--- config.mk ---
export PLATFORM = asap7
export DESIGN_NAME = alarm_ring_seq
export DESIGN_NICKNAME = d
export VERILOG_FILES = /design/src/rtl/alarm_ring_seq.sv
export SDC_FILE = /design/constraint.sdc
export NUM_CORES = 1
export LEC_CHECK = 0
export BUFFER_PORTS_ARGS = -buffer_cell BUFx4_ASAP7_75t_R
export CAP_MARGIN = 20
export CORE_MARGIN = 0.5
export CORE_UTILIZATION = 30
export CORNER = TC
export DETAILED_ROUTE_END_ITERATION = 12
export SLEW_MARGIN = 20
export SYNTH_ARGS = -nofsm -noshare
export SYNTH_HDL_FRONTEND = slang
export SYNTH_SLANG_ARGS = --single-unit
--- constraint.sdc ---
# times in ps, capacitances in fF
create_clock -name clk -period 390 [get_ports clk]
set_clock_uncertainty 15 [all_clocks]
set_input_delay 39 -clock clk [delete_from_list [all_inputs] [get_ports clk]]
set_output_delay 39 -clock clk [all_outputs]
set_load 1 [all_outputs]
--- src/rtl/alarm_ring_seq.sv ---
// Alarm ring sequencer: pulses the buzzer on each alarm event, with bounded snooze and ring timeout.
// Optional: define ALRING_AUTOSNOOZE_EN to turn a ring timeout into an automatic snooze while snoozes remain.
module alarm_ring_seq #(
   parameter int unsigned BEEP_ON_TICKS  = 5,
   parameter int unsigned BEEP_OFF_TICKS = 5,
   parameter int unsigned RING_TIMEOUT   = 600,
   parameter int unsigned SNOOZE_TICKS   = 3000,
   parameter int unsigned MAX_SNOOZE     = 3
) (
   input  logic       clk,
   input  logic       rst_n,
   input  logic       Alarm,
   input  logic       AL_ON,
   input  logic       STOP_al,
   input  logic       SNOOZE,
   output logic       BUZZ,
   output logic       RINGING,
   output logic       SNOOZING,
   output logic [2:0] SNZ_CNT
);

   localparam int unsigned PERIOD = BEEP_ON_TICKS + BEEP_OFF_TICKS;
   localparam int unsigned PW     = (PERIOD > 1) ? $clog2(PERIOD) : 1;
   localparam int unsigned RW     = (RING_TIMEOUT > 1) ? $clog2(RING_TIMEOUT) : 1;
   localparam int unsigned SW     = (SNOOZE_TICKS > 1) ? $clog2(SNOOZE_TICKS) : 1;
   localparam logic [2:0]  MAX_SNZ = 3'(MAX_SNOOZE);

   typedef enum logic [1:0] {
      S_IDLE = 2'd0,
      S_RING = 2'd1,
      S_SNZ  = 2'd2,
      S_DONE = 2'd3
   } state_t;

   state_t        state, state_d;
   logic [RW-1:0] ring_tmr, ring_tmr_d;
   logic [PW-1:0] phase, phase_d;
   logic [SW-1:0] snz_tmr, snz_tmr_d;
   logic [2:0]    snz_cnt_d;
   logic          buzz_d;
   logic          al_q, snz_q;
   logic          al_rise, snz_rise;
   logic          ring_end, snz_end, snz_avail;

   // State, counters, edge-detect history and registered outputs
   always_ff @(posedge clk or negedge rst_n) begin
      if (!rst_n) begin
         state    <= S_IDLE;
         ring_tmr <= '0;
         phase    <= '0;
         snz_tmr  <= '0;
         SNZ_CNT  <= '0;
         BUZZ     <= 1'b0;
         RINGING  <= 1'b0;
         SNOOZING <= 1'b0;
         al_q     <= 1'b0;
         snz_q    <= 1'b0;
      end else begin
         state    <= state_d;
         ring_tmr <= ring_tmr_d;
         phase    <= phase_d;
         snz_tmr  <= snz_tmr_d;
         SNZ_CNT  <= snz_cnt_d;
         BUZZ     <= buzz_d;
         RINGING  <= (state_d == S_RING);
         SNOOZING <= (state_d == S_SNZ);
         al_q     <= Alarm;
         snz_q    <= SNOOZE;
      end
   end

   // Next-state, counter and output decode
   always_comb begin
      state_d    = state;
      ring_tmr_d = ring_tmr;
      phase_d    = phase;
      snz_tmr_d  = snz_tmr;
      snz_cnt_d  = SNZ_CNT;
      buzz_d     = 1'b0;
      al_rise    = Alarm & ~al_q;
      snz_rise   = SNOOZE & ~snz_q;
      ring_end   = (ring_tmr == RW'(RING_TIMEOUT - 1));
      snz_end    = (snz_tmr == SW'(SNOOZE_TICKS - 1));
      snz_avail  = (SNZ_CNT < MAX_SNZ);

      case (state)
         S_IDLE: begin
            if (al_rise && AL_ON) begin
               state_d    = S_RING;
               ring_tmr_d = '0;
               phase_d    = '0;
            end
         end
         S_RING: begin
            ring_tmr_d = ring_tmr + 1'b1;
            phase_d    = (phase == PW'(PERIOD - 1)) ? '0 : phase + 1'b1;
            if (!AL_ON) begin
               state_d = S_IDLE;
            end else if (STOP_al) begin
               state_d = S_DONE;
            end else if (ring_end) begin
`ifdef ALRING_AUTOSNOOZE_EN
               if (snz_avail) begin
                  state_d   = S_SNZ;
                  snz_tmr_d = '0;
                  snz_cnt_d = SNZ_CNT + 1'b1;
               end else begin
                  state_d = S_DONE;
               end
`else
               state_d = S_DONE;
`endif
            end else if (snz_rise && snz_avail) begin
               state_d   = S_SNZ;
               snz_tmr_d = '0;
               snz_cnt_d = SNZ_CNT + 1'b1;
            end
         end
         S_SNZ: begin
            snz_tmr_d = snz_tmr + 1'b1;
            if (!AL_ON) begin
               state_d = S_IDLE;
            end else if (STOP_al) begin
               state_d = S_DONE;
            end else if (snz_end) begin
               state_d    = S_RING;
               ring_tmr_d = '0;
               phase_d    = '0;
            end
         end
         S_DONE: begin
            if (!AL_ON) begin
               state_d = S_IDLE;
            end else if (STOP_al) begin
               state_d = S_DONE;
            end else if (!Alarm) begin
               state_d = S_IDLE;
            end
         end
         default: state_d = S_IDLE;
      endcase

      // Snooze budget is per alarm event
      if (state_d == S_IDLE) snz_cnt_d = '0;
      buzz_d = (state_d == S_RING) && (phase_d < PW'(BEEP_ON_TICKS));
   end

endmodule
==> results.toml, run 1 <==
[status]
status = "finished clean"

[cells_and_area]
layout-drive-gt1-share = 0.249
utilization = 0.373
syn2layout_area_growth_pct = 19.9
stdcell_count = 341
nets = 274
n_antenna_cell = 0
final_cell_mix = "36 x DFFASRHQNx1, 36 x TIEHIx1, 22 x INVx1"

[detailed_routing]
remaining_drc_errors = 0
drt_iter0_drc = 58
dr_total_vias = 2139
final_antenna_net_count = 0
avgRoutedWirePerCell_um = 1.58
drt_pre_antenna_iters = 3
routed_wl_um = 538
avgViaCountPerCell = 6.27

[pwr]
ir_drop_mv = 1.97
powerDensity_nw_per_um2 = 9100
p_leak_nw = 24.0
finalPower_mw = 0.328

[clocking]
cts_hold_buffers = 8
htree_levels = 2
numCtsBuffers = 5
cts-resized-gates = 0
root_buffer = "BUFx2"
clock_sinks = 36
cts_tree = "done"
cts_setup_buffers = 0
cts.clk_slew.worst_paths_ps = 35
clock_latency_ps = 53
clockBufferDepth = 2

[setup_path]
cp_data_arrival_time_ps = 376
path_cells = "OR3x1, OR5x1, OA21x2, OR2x2, OR3x1, OA211x2"
crit_buf_inv = 0
crit_fanout = 12
critPathSlowestCell = "DFFASRHQNx1"
crit_type = "reg2reg"
setup.worst_path.end_class = "flip-flop"
critPathTopFamily = "simple AND/OR/NAND/NOR gates"
worst_path_most_repeated_cell = "OR3x1"
crit_required_ps = 422
critPathMaxStageDelay_ps = 71
critPathLaunchType = "flip-flop"

[floorplanning]
die_height_um = 11.0
start_util = 0.311
die_w_um = 11.0
core_area_um2 = 96.6
die_area_um2 = 121
io_pins = 12
num_rows = 36

[global_route]
grt.total_usage = 0.0575
grt_pass1_wl_um = 905
grt_overflow_total = 0
grt_max_degree = 29
grt_pass1_vias = 1905

[sta]
period_share = 0.881
relSlewSlack = 0.612
finalMaxSlewViolations = 0
setup_viol = 0
grt_setup_unrepaired = "false"
timing.fmax_mhz = 2910
tightestPinTransition_ps = 124
post-route-min-period_ps = 344
hold_viol = 0
fin_hold_ws_ps = 8.13
fin_setup_tns_ps = 0

[yosys]
ys_seq_elements = 36
async_flop_share = 1.00
synthCells = 210
synth_area_um2 = 30.1
yosysSeqAreaShare = 0.454
yosys.cell_types.count = 30
ys_warn_count = 1
synthFlopType = "DFFASRHQNx1"
avgSynthCellArea_um2 = 0.143

[placement]
dp_hpwl_um = 381
dp.cells = 325
globalplace.congestion = 0.506
numPortBuffers = 11

[worst_hold_path]
hp-class = "in2reg"

[job]
cap_violations = 0
## sequential cells by signal, indices dropped and copies added (netlist names)
name and flops:
ring_tmr 10, RINGING 1, snz_tmr 12, BUZZ 1, al_q 1, SNZ_CNT 3, state 2, phase 4
snz_q 1, SNOOZING 1
## cell type report
type	count	area [µm²]
Clock buffer	8	0.948
Multi-Input combinational cell	143	14.7
Tap cell	72	2.10
Tie cell	36	1.57
Sequential cell	36	13.6
Inverter	23	1.02
Fill cell	471	60.5
Timing Repair Buffer	23	2.06
## layer usage
metal,GRT usage,part of all wire,vias up,wire [µm]
M1,-,-,823,-
M2,0.147,0.43,1227,234
M3,0.104,0.48,80,257
M4,0.0152,0.063,9,34
M5,0.0171,0.022,0,12
M6,0,0,0,0
M7,0,0,-,0
## final timing paths
check	startpoint	endpoint	slack, ps	cells after the start
setup / recovery	snz_tmr[2]	ring_tmr[3]	46	6
hold / removal	SNOOZE	snz_q	8	3
setup reg to reg	snz_tmr[2]	ring_tmr[3]	46	6
hold reg to reg	ring_tmr[7]	ring_tmr[7]	45	1
max in group asynchronous	rst_n	ring_tmr[7]	259	5
min in group asynchronous	rst_n	RINGING	13	4
## power breakdown
part	switching (mW)	internal (mW)
logic	0.0642	0.0532
clock network	0.0373	0.0430
registers	0.0242	0.106
total	0.126	0.202
## worst register-to-register path, delay by kind of cell, from the launching register on
family,cells,stage delay (ps)
flip-flops,1,71
AO/OA/AOI/OAI,2,69
AND/OR/NAND/NOR,4,183
## logic make-up (layout without fill, tap and decap cells)
logic type / after synthesis / after routing / synth area share
other: 1 / 36 / 0.00145
AND/OR/NAND/NOR: 78 / 78 / 0.235
XOR/XNOR: 1 / 1 / 0.00533
buffers and inverters: 30 / 54 / 0.0558
AO/OA/AOI/OAI: 64 / 64 / 0.249
flip-flops: 36 / 36 / 0.454
## through the flow
step	setup WS, ps	instance area [µm²]
after floorplan	57.2	31.6
after global placement	60.5	34.5
after detailed placement	55.8	34.5
after CTS	46.8	36.0
after global routing	40.9	36.0
final	46.4	36.0
## Yosys cell counts (2+ instances only)
| cell type | count | area (µm²) |
|---|---|---|
| AND2x2 | 4 | 0.350 |
| AND3x1 | 11 | 0.962 |
| AND4x1 | 3 | 0.306 |
| AO21x1 | 8 | 0.700 |
| AOI21x1 | 7 | 0.816 |
| AOI221x1 | 2 | 0.408 |
| BUFx2 | 5 | 0.365 |
| BUFx6f | 2 | 0.292 |
| DFFASRHQNx1 | 36 | 13.6 |
| INVx1 | 22 | 0.962 |
| NAND2x1 | 11 | 0.962 |
| NOR2x1 | 10 | 0.875 |
| OA211x2 | 7 | 0.816 |
| OA21x2 | 13 | 1.33 |
| OAI21x1 | 20 | 2.33 |
| OR2x2 | 8 | 0.700 |
| OR3x1 | 20 | 1.75 |
| OR4x1 | 9 | 0.919 |
Note: power is estimated with default switching activity, not from simulation.
==> run 2, diff against run 1 <==
--- a/config.mk
+++ b/config.mk
@@ -8,7 +8,7 @@
 export BUFFER_PORTS_ARGS = -buffer_cell BUFx4_ASAP7_75t_R
 export CAP_MARGIN = 20
 export CORE_MARGIN = 0.5
-export CORE_UTILIZATION = 30
+export CORE_UTILIZATION = 29
 export CORNER = TC
 export DETAILED_ROUTE_END_ITERATION = 12
 export SLEW_MARGIN = 20
==> results.toml, run 2 (same netlist as run 1, synthesis figures left out) <==
[status]
status = "finished clean"

[setup_path]
cp_data_arrival_time_ps = 371
reg2reg_depth = 6
setup.worst_path.end_class = "flip-flop"
crit_required_ps = 423
crit_type = "reg2reg"
critPathLaunchType = "flip-flop"
crit_fanout = 12

[clocking]
root_buffer = "BUFx2"
cts.clk_slew.worst_paths_ps = 32
clock_sinks = 36
numCtsBuffers = 5
clockBufferDepth = 2
cts_setup_buffers = 0
cts_tree = "done"
cts-resized-gates = 0
htree_levels = 2
cts_hold_buffers = 8
clock_latency_ps = 52

[sta]
relSlewSlack = 0.591
post-route-min-period_ps = 337
grt_setup_unrepaired = "false"
hold_viol = 0
fin_hold_ws_ps = 9.98
setup_viol = 0
tightestPinTransition_ps = 131
finalMaxSlewViolations = 0
period_share = 0.865
timing.fmax_mhz = 2960
fin_setup_tns_ps = 0

[cells_and_area]
nets = 274
n_antenna_cell = 0
fillerInstances = 530
layout-drive-gt1-share = 0.249
top_register = "snz_tmr"
seq_area_um2 = 13.6
largest_register_ffs = 12
final_cell_mix = "36 x DFFASRHQNx1, 36 x TIEHIx1, 22 x INVx1"
multi_input_area_um2 = 14.7
syn2layout_area_growth_pct = 19.2
reg_top3 = "snz_tmr (12), ring_tmr (10), phase (4)"
utilization = 0.355

[worst_hold_path]
min_path_cells = 3
hp-class = "in2reg"

[placement]
globalplace.congestion = 0.485
numPortBuffers = 11
dp_hpwl_um = 384

[pwr]
powerDensity_nw_per_um2 = 8620
ir_drop_mv = 2.17
p_leak_nw = 23.5

[detailed_routing]
avgViaCountPerCell = 6.18
drt_pre_antenna_iters = 2
avgRoutedWirePerCell_um = 1.54
dr_total_vias = 2120
m2_length_um = 239
dr_wl_m3_um = 250
final_antenna_net_count = 0
m4_length_um = 26
drt_iter0_drc = 63
remaining_drc_errors = 0
routed_wl_um = 527
top_layer = "M5"

[floorplanning]
die_w_um = 11.2
num_rows = 37
start_util = 0.298
core_area_um2 = 101
die_area_um2 = 125
die_height_um = 11.2
io_pins = 12

[global_route]
grt_overflow_total = 0
grt_pass1_wl_um = 871
grt_max_degree = 31
grt.total_usage = 0.0554
grt_pass1_vias = 1838

[job]
cap_violations = 0
-- run 2: cell type report --
cell class | instances | area share
tie cells | 36 | 0.0439
multi-input cells | 143 | 0.410
flip-flops and latches | 36 | 0.381
well taps | 74 | 0.0602
repair buffers | 23 | 0.0574
clock buffers | 8 | 0.0191
inverters | 23 | 0.0285
-- run 2: critical path: stages, from the launching register on --
cell and delay, ps:
DFFASRHQNx1 69, OR3x1 45, OR5x1 54, OA21x2 31, OR2x2 42, OR3x1 40, OA211x2 37
-- run 2: where the power goes --
group / total, mW / internal (mW) / switching [mW]
registers: 0.130 / 0.106 / 0.0243
clock network: 0.0610 / 0.0266 / 0.0344
logic: 0.117 / 0.0532 / 0.0641
total: 0.309 / 0.186 / 0.123
-- run 2: metal layers --
layer,track usage,vias up
M5,0.0168,0
M3,0.102,54
M2,0.139,1234
M1,-,823
M4,0.0140,9
M7,0,-
M6,0,0
-- run 2: worst paths after layout --
check	from	endpoint	slack (ps)
setup reg to reg	snz_tmr[2]	ring_tmr[5]	53
setup / recovery	snz_tmr[2]	ring_tmr[5]	53
hold reg to reg	ring_tmr[7]	ring_tmr[7]	45
hold / removal	SNOOZE	snz_q	10
min in group asynchronous	rst_n	phase[2]	11
max in group asynchronous	rst_n	ring_tmr[1]	258
-- run 2: stage by stage --
| stage | cell area, µm² | total power [mW] | instances | worst slack, ps |
|---|---|---|---|---|
| 2_1_floorplan | 31.6 | 0.231 | 245 | 57.2 |
| 3_3_place_gp | 34.6 | 0.248 | 327 | 60.8 |
| 3_5_place_dp | 34.6 | 0.249 | 327 | 57.4 |
| 4_1_cts | 35.8 | 0.310 | 343 | 51.4 |
| 5_1_grt | 35.8 | 0.322 | 343 | 44.7 |
| 6_report | 35.8 | 0.309 | 343 | 52.5 |
==> run 3, diff against run 2 <==
--- a/config.mk
+++ b/config.mk
@@ -8,8 +8,9 @@
 export BUFFER_PORTS_ARGS = -buffer_cell BUFx4_ASAP7_75t_R
 export CAP_MARGIN = 20
 export CORE_MARGIN = 0.5
-export CORE_UTILIZATION = 29
+export CORE_UTILIZATION = 46
 export CORNER = TC
+export CTS_CLUSTER_SIZE = 14
 export DETAILED_ROUTE_END_ITERATION = 12
 export SLEW_MARGIN = 20
 export SYNTH_ARGS = -nofsm -noshare
==> results.toml, run 3 (same netlist as run 1, synthesis figures left out) <==
[sta]
setup_viol = 0
hold_viol = 0
post-route-min-period_ps = 339
fin_hold_ws_ps = 7.89
setup_slack_ps = 51.2
fin_setup_tns_ps = 0
timing.fmax_mhz = 2950
relSlewSlack = 0.740
finalMaxSlewViolations = 0
period_share = 0.869
grt_setup_unrepaired = "false"
tightestPinTransition_ps = 83.4

[cells_and_area]
syn2layout_area_growth_pct = 17.5
top_register = "snz_tmr"
stdcell_count = 325
seq_area_um2 = 13.6
fillerInstances = 382
multi_input_area_um2 = 14.7
largest_register_ffs = 12
reg_top3 = "snz_tmr (12), ring_tmr (10), phase (4)"
layout-drive-gt1-share = 0.243
utilization = 0.565
nets = 273
design_area_um2 = 35.3
final_cell_mix = "36 x DFFASRHQNx1, 36 x TIEHIx1, 22 x INVx1"
n_antenna_cell = 0

[clocking]
clockBufferDepth = 2
cts_setup_buffers = 0
root_buffer = "BUFx2"
cts_tree = "done"
clock_latency_ps = 52
cts_hold_buffers = 7
cts-resized-gates = 0
cts.clk_slew.worst_paths_ps = 32
htree_levels = 2
numCtsBuffers = 5
clock_sinks = 36

[floorplanning]
die_w_um = 9.08
io_pins = 12
die_area_um2 = 82.5
core_area_um2 = 62.6
num_rows = 29
die_height_um = 9.08
start_util = 0.480

[detailed_routing]
routed_wl_um = 516
final_antenna_net_count = 0
avgViaCountPerCell = 6.61
dr_total_vias = 2148
avgRoutedWirePerCell_um = 1.59
remaining_drc_errors = 0
drt_pre_antenna_iters = 4
drt_iter0_drc = 26

[placement]
dp.cells = 311
numPortBuffers = 11
globalplace.congestion = 0.534
dpl_cell_area_um2 = 34.1
dp_hpwl_um = 380
pre_cts_ws_ps = 57.2

[setup_path]
crit_fanout = 12
crit_type = "reg2reg"
cp_data_arrival_time_ps = 372
crit_required_ps = 423
setup.worst_path.end_class = "flip-flop"
critPathLaunchType = "flip-flop"

[job]
cap_violations = 0

[pwr]
finalPower_mw = 0.312
ir_drop_mv = 2.03
powerDensity_nw_per_um2 = 8840
p_leak_nw = 23.6

[status]
status = "finished clean"

[global_route]
grt_pass1_vias = 1830
grt_overflow_total = 0
grt_pass1_wl_um = 862
grt.total_usage = 0.0865
grt_max_degree = 28

[worst_hold_path]
hp-class = "in2async"
## run 3: cell types whose count changed in the layout (fill, tap and decap cells not counted)
cell | before | now
BUFx2 | 15 | 12
BUFx8 | 1 | 2
## run 3: area by class of cell
cell class / instances / share of cell area
sequential: 36 / 0.386
clock buffer: 7 / 0.0202
timing repair buffer: 22 / 0.0561
tap: 58 / 0.0479
multi-input combinational: 143 / 0.416
tie: 36 / 0.0446
inverter: 23 / 0.0289
## run 3: path summary, 6_finish.rpt
kind                        startpoint     endpoint  slack (ps)  cells after the start
min in group clk                SNOOZE        snz_q          10                      3
hold reg to reg            ring_tmr[2]  ring_tmr[2]          45                      1
setup reg to reg            snz_tmr[2]  ring_tmr[5]          51                      6
max in group asynchronous        rst_n  snz_tmr[10]         284                      4
hold / removal                   rst_n   SNZ_CNT[0]           8                      3
setup / recovery            snz_tmr[2]  ring_tmr[5]          51                      6
## run 3: worst max-delay path: stages (launching register included)
cell and delay (ps):
DFFASRHQNx1 70, OR3x1 45, OR5x1 54, OA21x2 31
OR2x2 42, OR3x1 40, OA211x2 37
## run 3: report_power, final
part / switching [mW] / internal (mW) / total, mW
clock network: 0.0349 / 0.0302 / 0.0651
registers: 0.0249 / 0.106 / 0.131
logic: 0.0630 / 0.0531 / 0.116
## run 3: routing by layer
metal	up-vias	wire (µm)	GRT usage
M4	11	36	0.0207
M7	-	0	0
M3	83	248	0.157
M6	0	0	0
M2	1234	222	0.227
M1	820	-	-
M5	0	8	0.0211
